--- config.mk ---
export PLATFORM = ihp-sg13g2
export DESIGN_NAME = m_arbiter_port
export DESIGN_NICKNAME = d
export VERILOG_FILES = /design/src/rtl/arb_pkg.sv /design/src/rtl/m_ack_timer.sv /design/src/rtl/m_arbiter_port.sv
export SDC_FILE = /design/constraint.sdc
export NUM_CORES = 1
export LEC_CHECK = 0
export ABC_AREA = 1
export CAP_MARGIN = 10
export CORE_AREA = 18 18 81 84
export CTS_CLUSTER_SIZE = 5
export DETAILED_ROUTE_END_ITERATION = 6
export DIE_AREA = 0 0 99 102
export DONT_BUFFER_PORTS = 1
export GPL_TIMING_DRIVEN = 0
export HOLD_SLACK_MARGIN = 0.02
export MAX_ROUTING_LAYER = Metal4
export PLACE_DENSITY = 0.43
export SYNTH_ARGS = -nofsm -noshare
export SYNTH_HDL_FRONTEND = slang
export SYNTH_SLANG_ARGS = --single-unit
--- constraint.sdc ---
create_clock -name clk -period 1.15 [get_ports clk]
set_clock_uncertainty 0.05 [all_clocks]
set_input_delay 0.0575 -clock clk [delete_from_list [all_inputs] [get_ports clk]]
set_output_delay 0.0575 -clock clk [all_outputs]
set_load 0.005 [all_outputs]
--- src/rtl/arb_pkg.sv ---
// Shared definitions for the bus arbiter port and the central controller:
// controller command codes, communication-state codes and the port state enum.
package arb_pkg;

   // Commands issued by the central controller to a port
   typedef enum logic [1:0] {
      CMD_WAIT   = 2'b00,
      CMD_STOP_S = 2'b01,
      CMD_STOP_P = 2'b10,
      CMD_CLEAR  = 2'b11
   } cmd_e;

   // Communication state reported by a port to the controller
   typedef enum logic [1:0] {
      CS_END_COM  = 2'b00,
      CS_NAK      = 2'b01,
      CS_WAIT_ACK = 2'b10,
      CS_COM      = 2'b11
   } com_state_e;

   // Port state machine
   typedef enum logic [2:0] {
      ST_IDLE,
      ST_REQ,
      ST_ACK_WAIT,
      ST_COM,
      ST_STOP,
      ST_DONE,
      ST_NAK
   } port_state_e;

   // True for either flavour of stop command
   function automatic logic is_stop_cmd(input logic [1:0] c);
      return (c == CMD_STOP_S) || (c == CMD_STOP_P);
   endfunction

endpackage

--- src/rtl/m_ack_timer.sv ---
// Acknowledge timeout counter for the arbiter port.
// Compiled only when ARB_PORT_TIMEOUT_EN is defined; without the macro the
// port has no timeout and this module does not exist.
`ifdef ARB_PORT_TIMEOUT_EN
module m_ack_timer #(
   parameter int TIMEOUT = 16
) (
   input  logic clk,
   input  logic rstN,
   input  logic clear,
   input  logic enable,
   output logic expired
);

   localparam int CW = (TIMEOUT > 1) ? $clog2(TIMEOUT) : 1;
   localparam logic [CW-1:0] LAST = CW'(TIMEOUT - 1);

   logic [CW-1:0] count_q;

   // Count enabled cycles, saturating at the last value; clear has priority
   always_ff @(posedge clk or negedge rstN) begin
      if (!rstN) begin
         count_q <= '0;
      end else if (clear) begin
         count_q <= '0;
      end else if (enable && (count_q != LAST)) begin
         count_q <= count_q + 1'b1;
      end
   end

   // Expired during the TIMEOUT-th enabled cycle after a clear
   assign expired = enable && (count_q == LAST);

endmodule
`endif

--- src/rtl/m_arbiter_port.sv ---
// Bus arbiter port: takes a core request for a slave, negotiates with the
// central controller (CLEAR / STOP_S / STOP_P), waits for the slave to become
// ready and grants or holds the core. All outputs are registered.
// Optional macro ARB_PORT_TIMEOUT_EN: enables the acknowledge timeout that
// refuses the request (nak) when the slave never becomes ready.
module m_arbiter_port
   import arb_pkg::*;
#(
   parameter int NO_SLAVES   = 3,
   parameter int S_ID_WIDTH  = $clog2(NO_SLAVES + 1),
   parameter int ACK_TIMEOUT = 16
) (
   input  logic                  clk,
   input  logic                  rstN,
   input  logic                  req,
   input  logic [S_ID_WIDTH-1:0] req_slave,
   input  logic                  xfer_done,
   input  logic                  core_stopped,
   input  logic                  slave_ready,
   input  logic [1:0]            cmd,
   output logic [S_ID_WIDTH-1:0] id,
   output logic [1:0]            com_state,
   output logic                  done,
   output logic                  grant,
   output logic                  hold,
   output logic                  save,
   output logic                  nak_o
);

   localparam logic [S_ID_WIDTH-1:0] MAX_ID = S_ID_WIDTH'(NO_SLAVES);

   port_state_e           state_q;
   logic [S_ID_WIDTH-1:0] id_q;
   logic [1:0]            com_state_q;
   logic                  done_q;
   logic                  grant_q;
   logic                  hold_q;
   logic                  save_q;
   logic                  req_valid;

   // A request names a real slave: non-zero and within range
   assign req_valid = req && (req_slave != '0) && (req_slave <= MAX_ID);

`ifdef ARB_PORT_TIMEOUT_EN
   logic nak_q;
   logic expired;

   m_ack_timer #(
      .TIMEOUT (ACK_TIMEOUT)
   ) u_ack_timer (
      .clk     (clk),
      .rstN    (rstN),
      .clear   (state_q != ST_ACK_WAIT),
      .enable  (state_q == ST_ACK_WAIT),
      .expired (expired)
   );
`else
   // Timeout length has no meaning without the timer
   logic unused_ack_timeout;
   assign unused_ack_timeout = (ACK_TIMEOUT == 0);
`endif

   // Port state machine with registered outputs updated alongside the state
   always_ff @(posedge clk or negedge rstN) begin
      if (!rstN) begin
         state_q     <= ST_IDLE;
         id_q        <= '0;
         com_state_q <= CS_END_COM;
         done_q      <= 1'b0;
         grant_q     <= 1'b0;
         hold_q      <= 1'b0;
         save_q      <= 1'b0;
`ifdef ARB_PORT_TIMEOUT_EN
         nak_q       <= 1'b0;
`endif
      end else begin
         done_q <= 1'b0;
`ifdef ARB_PORT_TIMEOUT_EN
         nak_q  <= 1'b0;
`endif
         case (state_q)
            ST_IDLE: begin
               if (req_valid) begin
                  state_q <= ST_REQ;
                  id_q    <= req_slave;
               end
            end
            ST_REQ: begin
               if (cmd == CMD_CLEAR) begin
                  state_q     <= ST_ACK_WAIT;
                  com_state_q <= CS_WAIT_ACK;
               end
            end
            ST_ACK_WAIT: begin
               // Ready beats a simultaneous timeout
               if (slave_ready) begin
                  state_q     <= ST_COM;
                  com_state_q <= CS_COM;
                  grant_q     <= 1'b1;
               end
`ifdef ARB_PORT_TIMEOUT_EN
               else if (expired) begin
                  state_q     <= ST_NAK;
                  com_state_q <= CS_NAK;
                  nak_q       <= 1'b1;
               end
`endif
            end
            ST_COM: begin
               // Completion beats a simultaneous stop request
               if (xfer_done) begin
                  state_q     <= ST_IDLE;
                  com_state_q <= CS_END_COM;
                  id_q        <= '0;
                  grant_q     <= 1'b0;
               end else if (is_stop_cmd(cmd)) begin
                  state_q <= ST_STOP;
                  grant_q <= 1'b0;
                  hold_q  <= 1'b1;
                  save_q  <= (cmd == CMD_STOP_S);
               end
            end
            ST_STOP: begin
               if (core_stopped) begin
                  state_q     <= ST_DONE;
                  com_state_q <= CS_END_COM;
                  done_q      <= 1'b1;
                  hold_q      <= 1'b0;
                  save_q      <= 1'b0;
               end
            end
            ST_DONE: begin
               // Re-arbitrate for the same slave
               state_q <= ST_REQ;
            end
`ifdef ARB_PORT_TIMEOUT_EN
            ST_NAK: begin
               state_q     <= ST_IDLE;
               com_state_q <= CS_END_COM;
               id_q        <= '0;
            end
`endif
            default: begin
               state_q     <= ST_IDLE;
               com_state_q <= CS_END_COM;
               id_q        <= '0;
               grant_q     <= 1'b0;
               hold_q      <= 1'b0;
               save_q      <= 1'b0;
            end
         endcase
      end
   end

   assign id        = id_q;
   assign com_state = com_state_q;
   assign done      = done_q;
   assign grant     = grant_q;
   assign hold      = hold_q;
   assign save      = save_q;
`ifdef ARB_PORT_TIMEOUT_EN
   assign nak_o     = nak_q;
`else
   assign nak_o     = 1'b0;
`endif

endmodule

==> results of run 1 <==
==> logic make-up (layout without fill, tap and decap cells) <==
logic type      Yosys count  count (layout)
simple gates             57              57
flops                    11              11
other cells               1               1
xor+xnor                  2               2
compound gates            7               7
buf+inv                  12              24
==> synth_stat cells, types with 2 or more instances <==
library cell	n	area [µm²]
inv_1	9	49.0
a21oi_1	2	18.1
nand2_1	32	232
o21ai_1	4	36.3
dfrbpq_1	11	539
nand2_2	2	21.8
nor2_1	5	36.3
nand3_1	10	90.7
==> power breakdown <==
part	switching (W)	total (W)	internal (W)
Combinational	0.000372	0.000642	0.000270
Sequential	0.0000819	0.000802	0.000720
Clock	0.0000774	0.000132	0.0000547
Total	0.000531	0.00158	0.00105
==> worst register-to-register path, delay by kind of cell (launching register included) <==
family	cells	stage delay (ns)
simple gates	4	0.46
compound gates	1	0.04
buf+inv	1	0.09
flops	1	0.26
==> metal layers <==
layer	vias to the layer above	wire length, µm	GRT usage (%)
Metal5	-	0	-
Metal4	0	10	0
Metal3	5	961	4.79
Metal2	241	1100	7.43
Metal1	315	-	-
==> cells in the final DEF (no fill, tap or decap), drive strengths merged <==
master        n
nor3          2
buf           8
nand3b        1
nand3        10
nand2b        1
dlygate4sd3   5
a21o          1
nor2b         2
o21ai         4
xnor2         1
dfrbpq       11
nand2        34
xor2          1
a21oi         2
nor2          6
nor4          1
inv          11
tielo         1
==> worst paths after layout <==
| kind | start | endpoint | depth (start not counted) |
|---|---|---|---|
| setup reg to reg | state_q[0]$_DFFE_PN0P_ | id[0]$_DFFE_PN0P_ | 6 |
| hold / removal | cmd[0] | save$_DFFE_PN0P_ | 4 |
| min in group asynchronous | rstN | state_q[1]$_DFFE_PN0P_ | 1 |
| max in group asynchronous | rstN | grant$_DFFE_PN0P_ | 2 |
| setup / recovery | state_q[0]$_DFFE_PN0P_ | id[0]$_DFFE_PN0P_ | 6 |
| hold reg to reg | save$_DFFE_PN0P_ | save$_DFFE_PN0P_ | 2 |
==> area by class of cell <==
class | instances | area, µm² | area share, %
Clock inverter | 1 | 5.44 | 0.391
Buffer | 1 | 7.26 | 0.521
Sequential cell | 11 | 543 | 38.9
Inverter | 10 | 56.2 | 4.04
Timing Repair Buffer | 9 | 149 | 10.7
Clock buffer | 3 | 27.2 | 1.95
Multi-Input combinational cell | 66 | 599 | 43.0
Tie cell | 1 | 7.26 | 0.521
==> sequential cells by signal, indices dropped and copies added, names as in the netlist <==
name and cells:
com_state 2, save 1, grant 1, hold 1, id 2, state_q 3
done 1
==> metrics by stage <==
stage                     util [%]  std cells  power, W  hold slack [ns]
after floorplan                  -         90   0.00128            0.101
after global placement        30.5         90   0.00140            0.110
after detailed placement      30.7         91   0.00140            0.108
after CTS                     33.6        100   0.00155           0.0264
after global routing          34.8        102   0.00172           0.0259
final                         34.8        102   0.00158           0.0274
==> timing repair <==
item                       CTS  global route
pin swaps                    0            10
hold buffers                 5             0
hold endpoints to repair    15             0
setup buffers                0             2
gates resized for setup      1            12
setup endpoints to repair    9            10
==> summary.md, run 1 <==
| Metric | Value |
|---|---|
| Status | `completed` |
| Die area | `10100 µm²` |
| Via/cell ratio | `5.50` |
| Final setup viols | `0` |
| CTS Buf Count | `3` |
| PwrDens | `1130 nW/µm²` |
| DP Area | `1230 µm²` |
| #FFs+latches synth | `11` |
| Setup crit end kind | `flop` |
| Row count | `17` |
| CP most frequent cell | `nand2_1` |
| Setup Crit Path Kind | `reg -> reg` |
| Largest family of logic cells by synthesized area | `simple AND/OR/NAND/NOR gates` |
| Largest net degree at the start of global routing | `12` |
| Syn nets | `100` |
| Iteration-0 DRC Markers | `40` |
| Synth cell types | `23` |
| Die H | `102 µm` |
| DP HPWL | `1680 µm` |
| CTS max path bufs | `2` |
| Unrepaired setup endpoints after global routing | `no` |
| WP data required | `1.14 ns` |
| CTS tree | `built` |
| Hold Vio Cnt, Final | `0` |
| Maximum vdd drop | `0.00727 V` |
| First-pass GRT wire length | `3270 µm` |
| Routability cong. | `0.612` |
| Final-stage net count | `113` |
| CP max stage delay | `0.26 ns` |
| DRC violations left | `0` |
| YS warnings | `1` |
| Fin. max-slew vios | `0` |
| Detailed-route via count | `561` |
| Post-route design area | `1390 µm²` |
| Worst skew pair latency | `0.16 ns` |
| Setup slack, reg-to-reg | `0.13 ns` |
| Initial antenna violation count | `0` |
| Initial core utilization | `30.5%` |
| Slowest cell on crit path | `dfrbpq_1` |
| Post-synthesis simple-gate area fraction | `38.6%` |
| Arrival @ worst endpoint | `1.01 ns` |
| Max-cap violations | `0` |
| FMAX | `0.978 GHz` |
| Register area share after synthesis | `44.1%` |
| N_diodes | `0` |
| I/O Pins | `19` |
| Mux cell area share after synthesis | `0%` |
| Synthesized area | `1220 µm²` |
| Tightest Pin Transition | `0.221 ns` |
| Setup WS pre-CTS | `-0.0531 ns` |
| CP cell instances | `nand2_1 -> nor3_2 -> inv_1 -> nand3_1 -> nand2_1 -> o21ai_1` |
| Syn Inst Count | `90` |
| Number of global-route vias before repair | `577` |
| Max-fanout violation count | `0` |
| 1st-pass router iterations | `4` |
| Total number of H-tree levels | `1` |
| Routed length per instance | `20.3 µm` |
| Hold Path Class | `in -> reg` |
| Fin crit share | `88.9%` |
| Antenna Nets Post-Route | `0` |
| CP max FO | `6` |
| WP buf/inv | `1` |
| Worst setup SP type | `flop` |
| Max_slew headroom | `91.2%` |
| Clock transition at path regs | `0.06 ns` |
| Avg Inst Size Synth | `13.6 µm²` |
| Area delta synth->final | `13.9%` |
| GRT Util Overall | `4.13%` |
| Final wirelength | `2080 µm` |
| Top_reg_cell synth | `dfrbpq_1` |
| Leakage power | `168 nW` |
| Setup total negative slack | `0 ns` |
| Clock sink count | `11` |
| Root buf cell | `buf_2` |
| DIE WIDTH | `99 µm` |
| Worst path top cell family by delay | `simple AND/OR/NAND/NOR gates` |
| Core footprint | `4010 µm²` |
| Grt total ovfl | `0` |
| Worst setup margin | `0.127 ns` |
| Compound-Gate Fraction of Synth Area | `5.49%` |
| Post-layout min period | `1.02 ns` |
| Area share of xor/xnor cells in the synthesized design | `2.37%` |
| PortBufs | `0` |
| Share of layout cells above drive strength 1 | `18.6%` |
| TAP cells | `0` |
| Filler cells | `278` |
Power figures use the tool's default switching activity.
==> run 2: changes to the inputs <==
--- a/config.mk
+++ b/config.mk
@@ -7,5 +7,5 @@
 export LEC_CHECK = 0
 export ABC_AREA = 1
-export CAP_MARGIN = 10
+export CAP_MARGIN = 20
 export CORE_AREA = 18 18 81 84
 export CTS_CLUSTER_SIZE = 5
==> constraint.sdc (replaced) <==
create_clock -name clk -period 1.15 [get_ports clk]
set_clock_uncertainty 0.05 [all_clocks]
set_input_delay 0.1725 -clock clk [delete_from_list [all_inputs] [get_ports clk]]
set_output_delay 0.1725 -clock clk [all_outputs]
set_load 0.005 [all_outputs]
==> summary.md, run 2 (same netlist as run 1, synthesis figures left out) <==
| Metric | Value |
|---|---|
| Worst setup SP type | `flop` |
| Die area | `10100 µm²` |
| Filler cells | `282` |
| PortBufs | `0` |
| Row count | `17` |
| Register area | `543 µm²` |
| Status | `completed` |
| Root buf cell | `buf_2` |
| CTS tree | `built` |
| Iteration-0 DRC Markers | `39` |
| Via/cell ratio | `5.56` |
| Hold Vio Cnt, Final | `0` |
| FMAX | `0.978 GHz` |
| CP most frequent cell | `nand2_1` |
| Sw frac | `33.6%` |
| Maximum vdd drop | `0.00729 V` |
| PwrDens | `1200 nW/µm²` |
| 1st-pass router iterations | `4` |
| Initial antenna violation count | `0` |
| Setup total negative slack | `0 ns` |
| Slowest cell on crit path | `dfrbpq_1` |
| Max reg flops | `3` |
| Metal4 wire length | `14 µm` |
| Arrival @ worst endpoint | `1.01 ns` |
| I/O Pins | `19` |
| Final wirelength | `2010 µm` |
| Post-layout min period | `1.02 ns` |
| Largest net degree at the start of global routing | `12` |
| Int Pwr | `0.00104 W` |
| Core footprint | `4010 µm²` |
| Clock sink count | `11` |
| CP max FO | `6` |
| Unrepaired setup endpoints after global routing | `no` |
| Placed Instances | `91` |
| Clock power share | `8.5%` |
| Switch Pwr | `0.000523 W` |
| Layout Cells excl Fill | `96` |
| Routability cong. | `0.612` |
| Share of layout cells above drive strength 1 | `19.8%` |
| Max-cap violations | `0` |
| Share of power burned in registers | `51.5%` |
| DIE WIDTH | `99 µm` |
| DRC violations left | `0` |
| Fin. max-slew vios | `0` |
| Tightest Pin Transition | `0.170 ns` |
| N_diodes | `0` |
| Hold Path Class | `in -> async` |
| Routed length per instance | `21.0 µm` |
| Top reg by flops | `state_q` |
| Grt total ovfl | `0` |
| Clock transition at path regs | `0.06 ns` |
| Multi-input gate area | `599 µm²` |
| DP HPWL | `1680 µm` |
| Antenna Nets Post-Route | `0` |
| Max-fanout violation count | `0` |
| CP cell instances | `nand2_1 -> nor3_2 -> inv_1 -> nand3_1 -> nand2_1 -> o21ai_1` |
| Number of global-route vias before repair | `559` |
| First-pass GRT wire length | `3170 µm` |
| WP data required | `1.14 ns` |
| Final setup viols | `0` |
| Die H | `102 µm` |
| Comb power frac | `40.1%` |
| GRT Util Overall | `4.03%` |
| TAP cells | `0` |
| Fin crit share | `88.9%` |
| Total number of H-tree levels | `1` |
| Detailed-route via count | `534` |
| Final-stage net count | `107` |
| Wire length on Metal3 | `949 µm` |
| Setup crit end kind | `flop` |
| CTS Buf Count | `3` |
| Leakage power | `173 nW` |
| Max_slew headroom | `93.2%` |
| Most frequent cells in the layout | `29 x nand2_1, 10 x inv_1, 10 x nand3_1, 9 x dfrbpq_1, 5 x nand2_2` |
| CTS max path bufs | `2` |
| Initial core utilization | `30.5%` |
| Worst skew pair latency | `0.16 ns` |
| Commonest non-fill, non-tap cell in the layout | `nand2_1` |
| Setup Crit Path Kind | `reg -> reg` |
| Area delta synth->final | `6.68%` |
| CP max stage delay | `0.26 ns` |
| Metal2 Routed Length | `1050 µm` |
## run 2: cell count changes in the layout (fill, tap and decap cells not counted), sizes merged
cell | before | now
buf | 8 | 7
dlygate4sd3 | 5 | 0
## run 2: through the flow
step           worst slack, ns  util, %  area (µm²)  power, W  hold slack, ns
2_1_floorplan            0.253        -        1220   0.00128           0.216
5_1_grt                0.00263     32.5        1300   0.00170          0.0256
3_3_place_gp            0.0973     30.5        1220   0.00140           0.225
3_5_place_dp           -0.0531     30.7        1230   0.00140           0.223
6_report                 0.127     32.5        1300   0.00156          0.0506
4_1_cts               -0.00112     31.5        1260   0.00153          0.0425
## run 2: final cells by class
cell class / instances / area share, %
buffer: 1 / 0.556
clock buffer: 3 / 2.09
clock inverter: 1 / 0.417
inverter: 10 / 4.31
multi-input combinational: 66 / 45.9
sequential: 11 / 41.6
tie: 1 / 0.556
timing repair buffer: 3 / 4.59
## run 2: repair_timing
action | in CTS | in global routing
setup buffers | 0 | 2
pin swaps | 0 | 10
cloned | 0 | 0
hold buffers | 0 | 0
endpoints found under the setup margin | 9 | 10
resized for setup | 1 | 12
## run 2: power groups by stage
stage | Combinational [W] | Clock (W) | Sequential, W
floorplan | 0.000498 | 0 | 0.000780
global placement | 0.000592 | 0 | 0.000812
detailed placement | 0.000591 | 0 | 0.000811
CTS | 0.000596 | 0.000136 | 0.000801
global route | 0.000725 | 0.000156 | 0.000819
finish | 0.000625 | 0.000132 | 0.000803
## run 2: path summary, 6_finish.rpt
check | from | end | slack, ns | cells after the start
worst max-delay path | state_q[0]$_DFFE_PN0P_ | id[0]$_DFFE_PN0P_ | 0.13 | 6
worst min-delay path | rstN | id[1]$_DFFE_PN0P_ | 0.05 | 0
worst max register to register | state_q[0]$_DFFE_PN0P_ | id[0]$_DFFE_PN0P_ | 0.13 | 6
worst min register to register | save$_DFFE_PN0P_ | save$_DFFE_PN0P_ | 0.26 | 2
max in group asynchronous | rstN | com_state[0]$_DFFE_PN0P_ | 0.98 | 0
min in group clk | core_stopped | done$_DFF_PN0_ | 0.05 | 2
## run 2: metal layers
metal	track usage (%)	share of wire, %	vias to the layer above
Metal4	0	0.70	0
Metal3	4.79	47	7
Metal5	-	0	-
Metal1	-	-	301
Metal2	7.10	52	226
## run 2: critical path: cells and delay by family (launching register included)
family	cells	cell delay (ns)
flip-flops	1	0.26
buffers and inverters	1	0.09
AO/OA/AOI/OAI	1	0.04
AND/OR/NAND/NOR	4	0.45
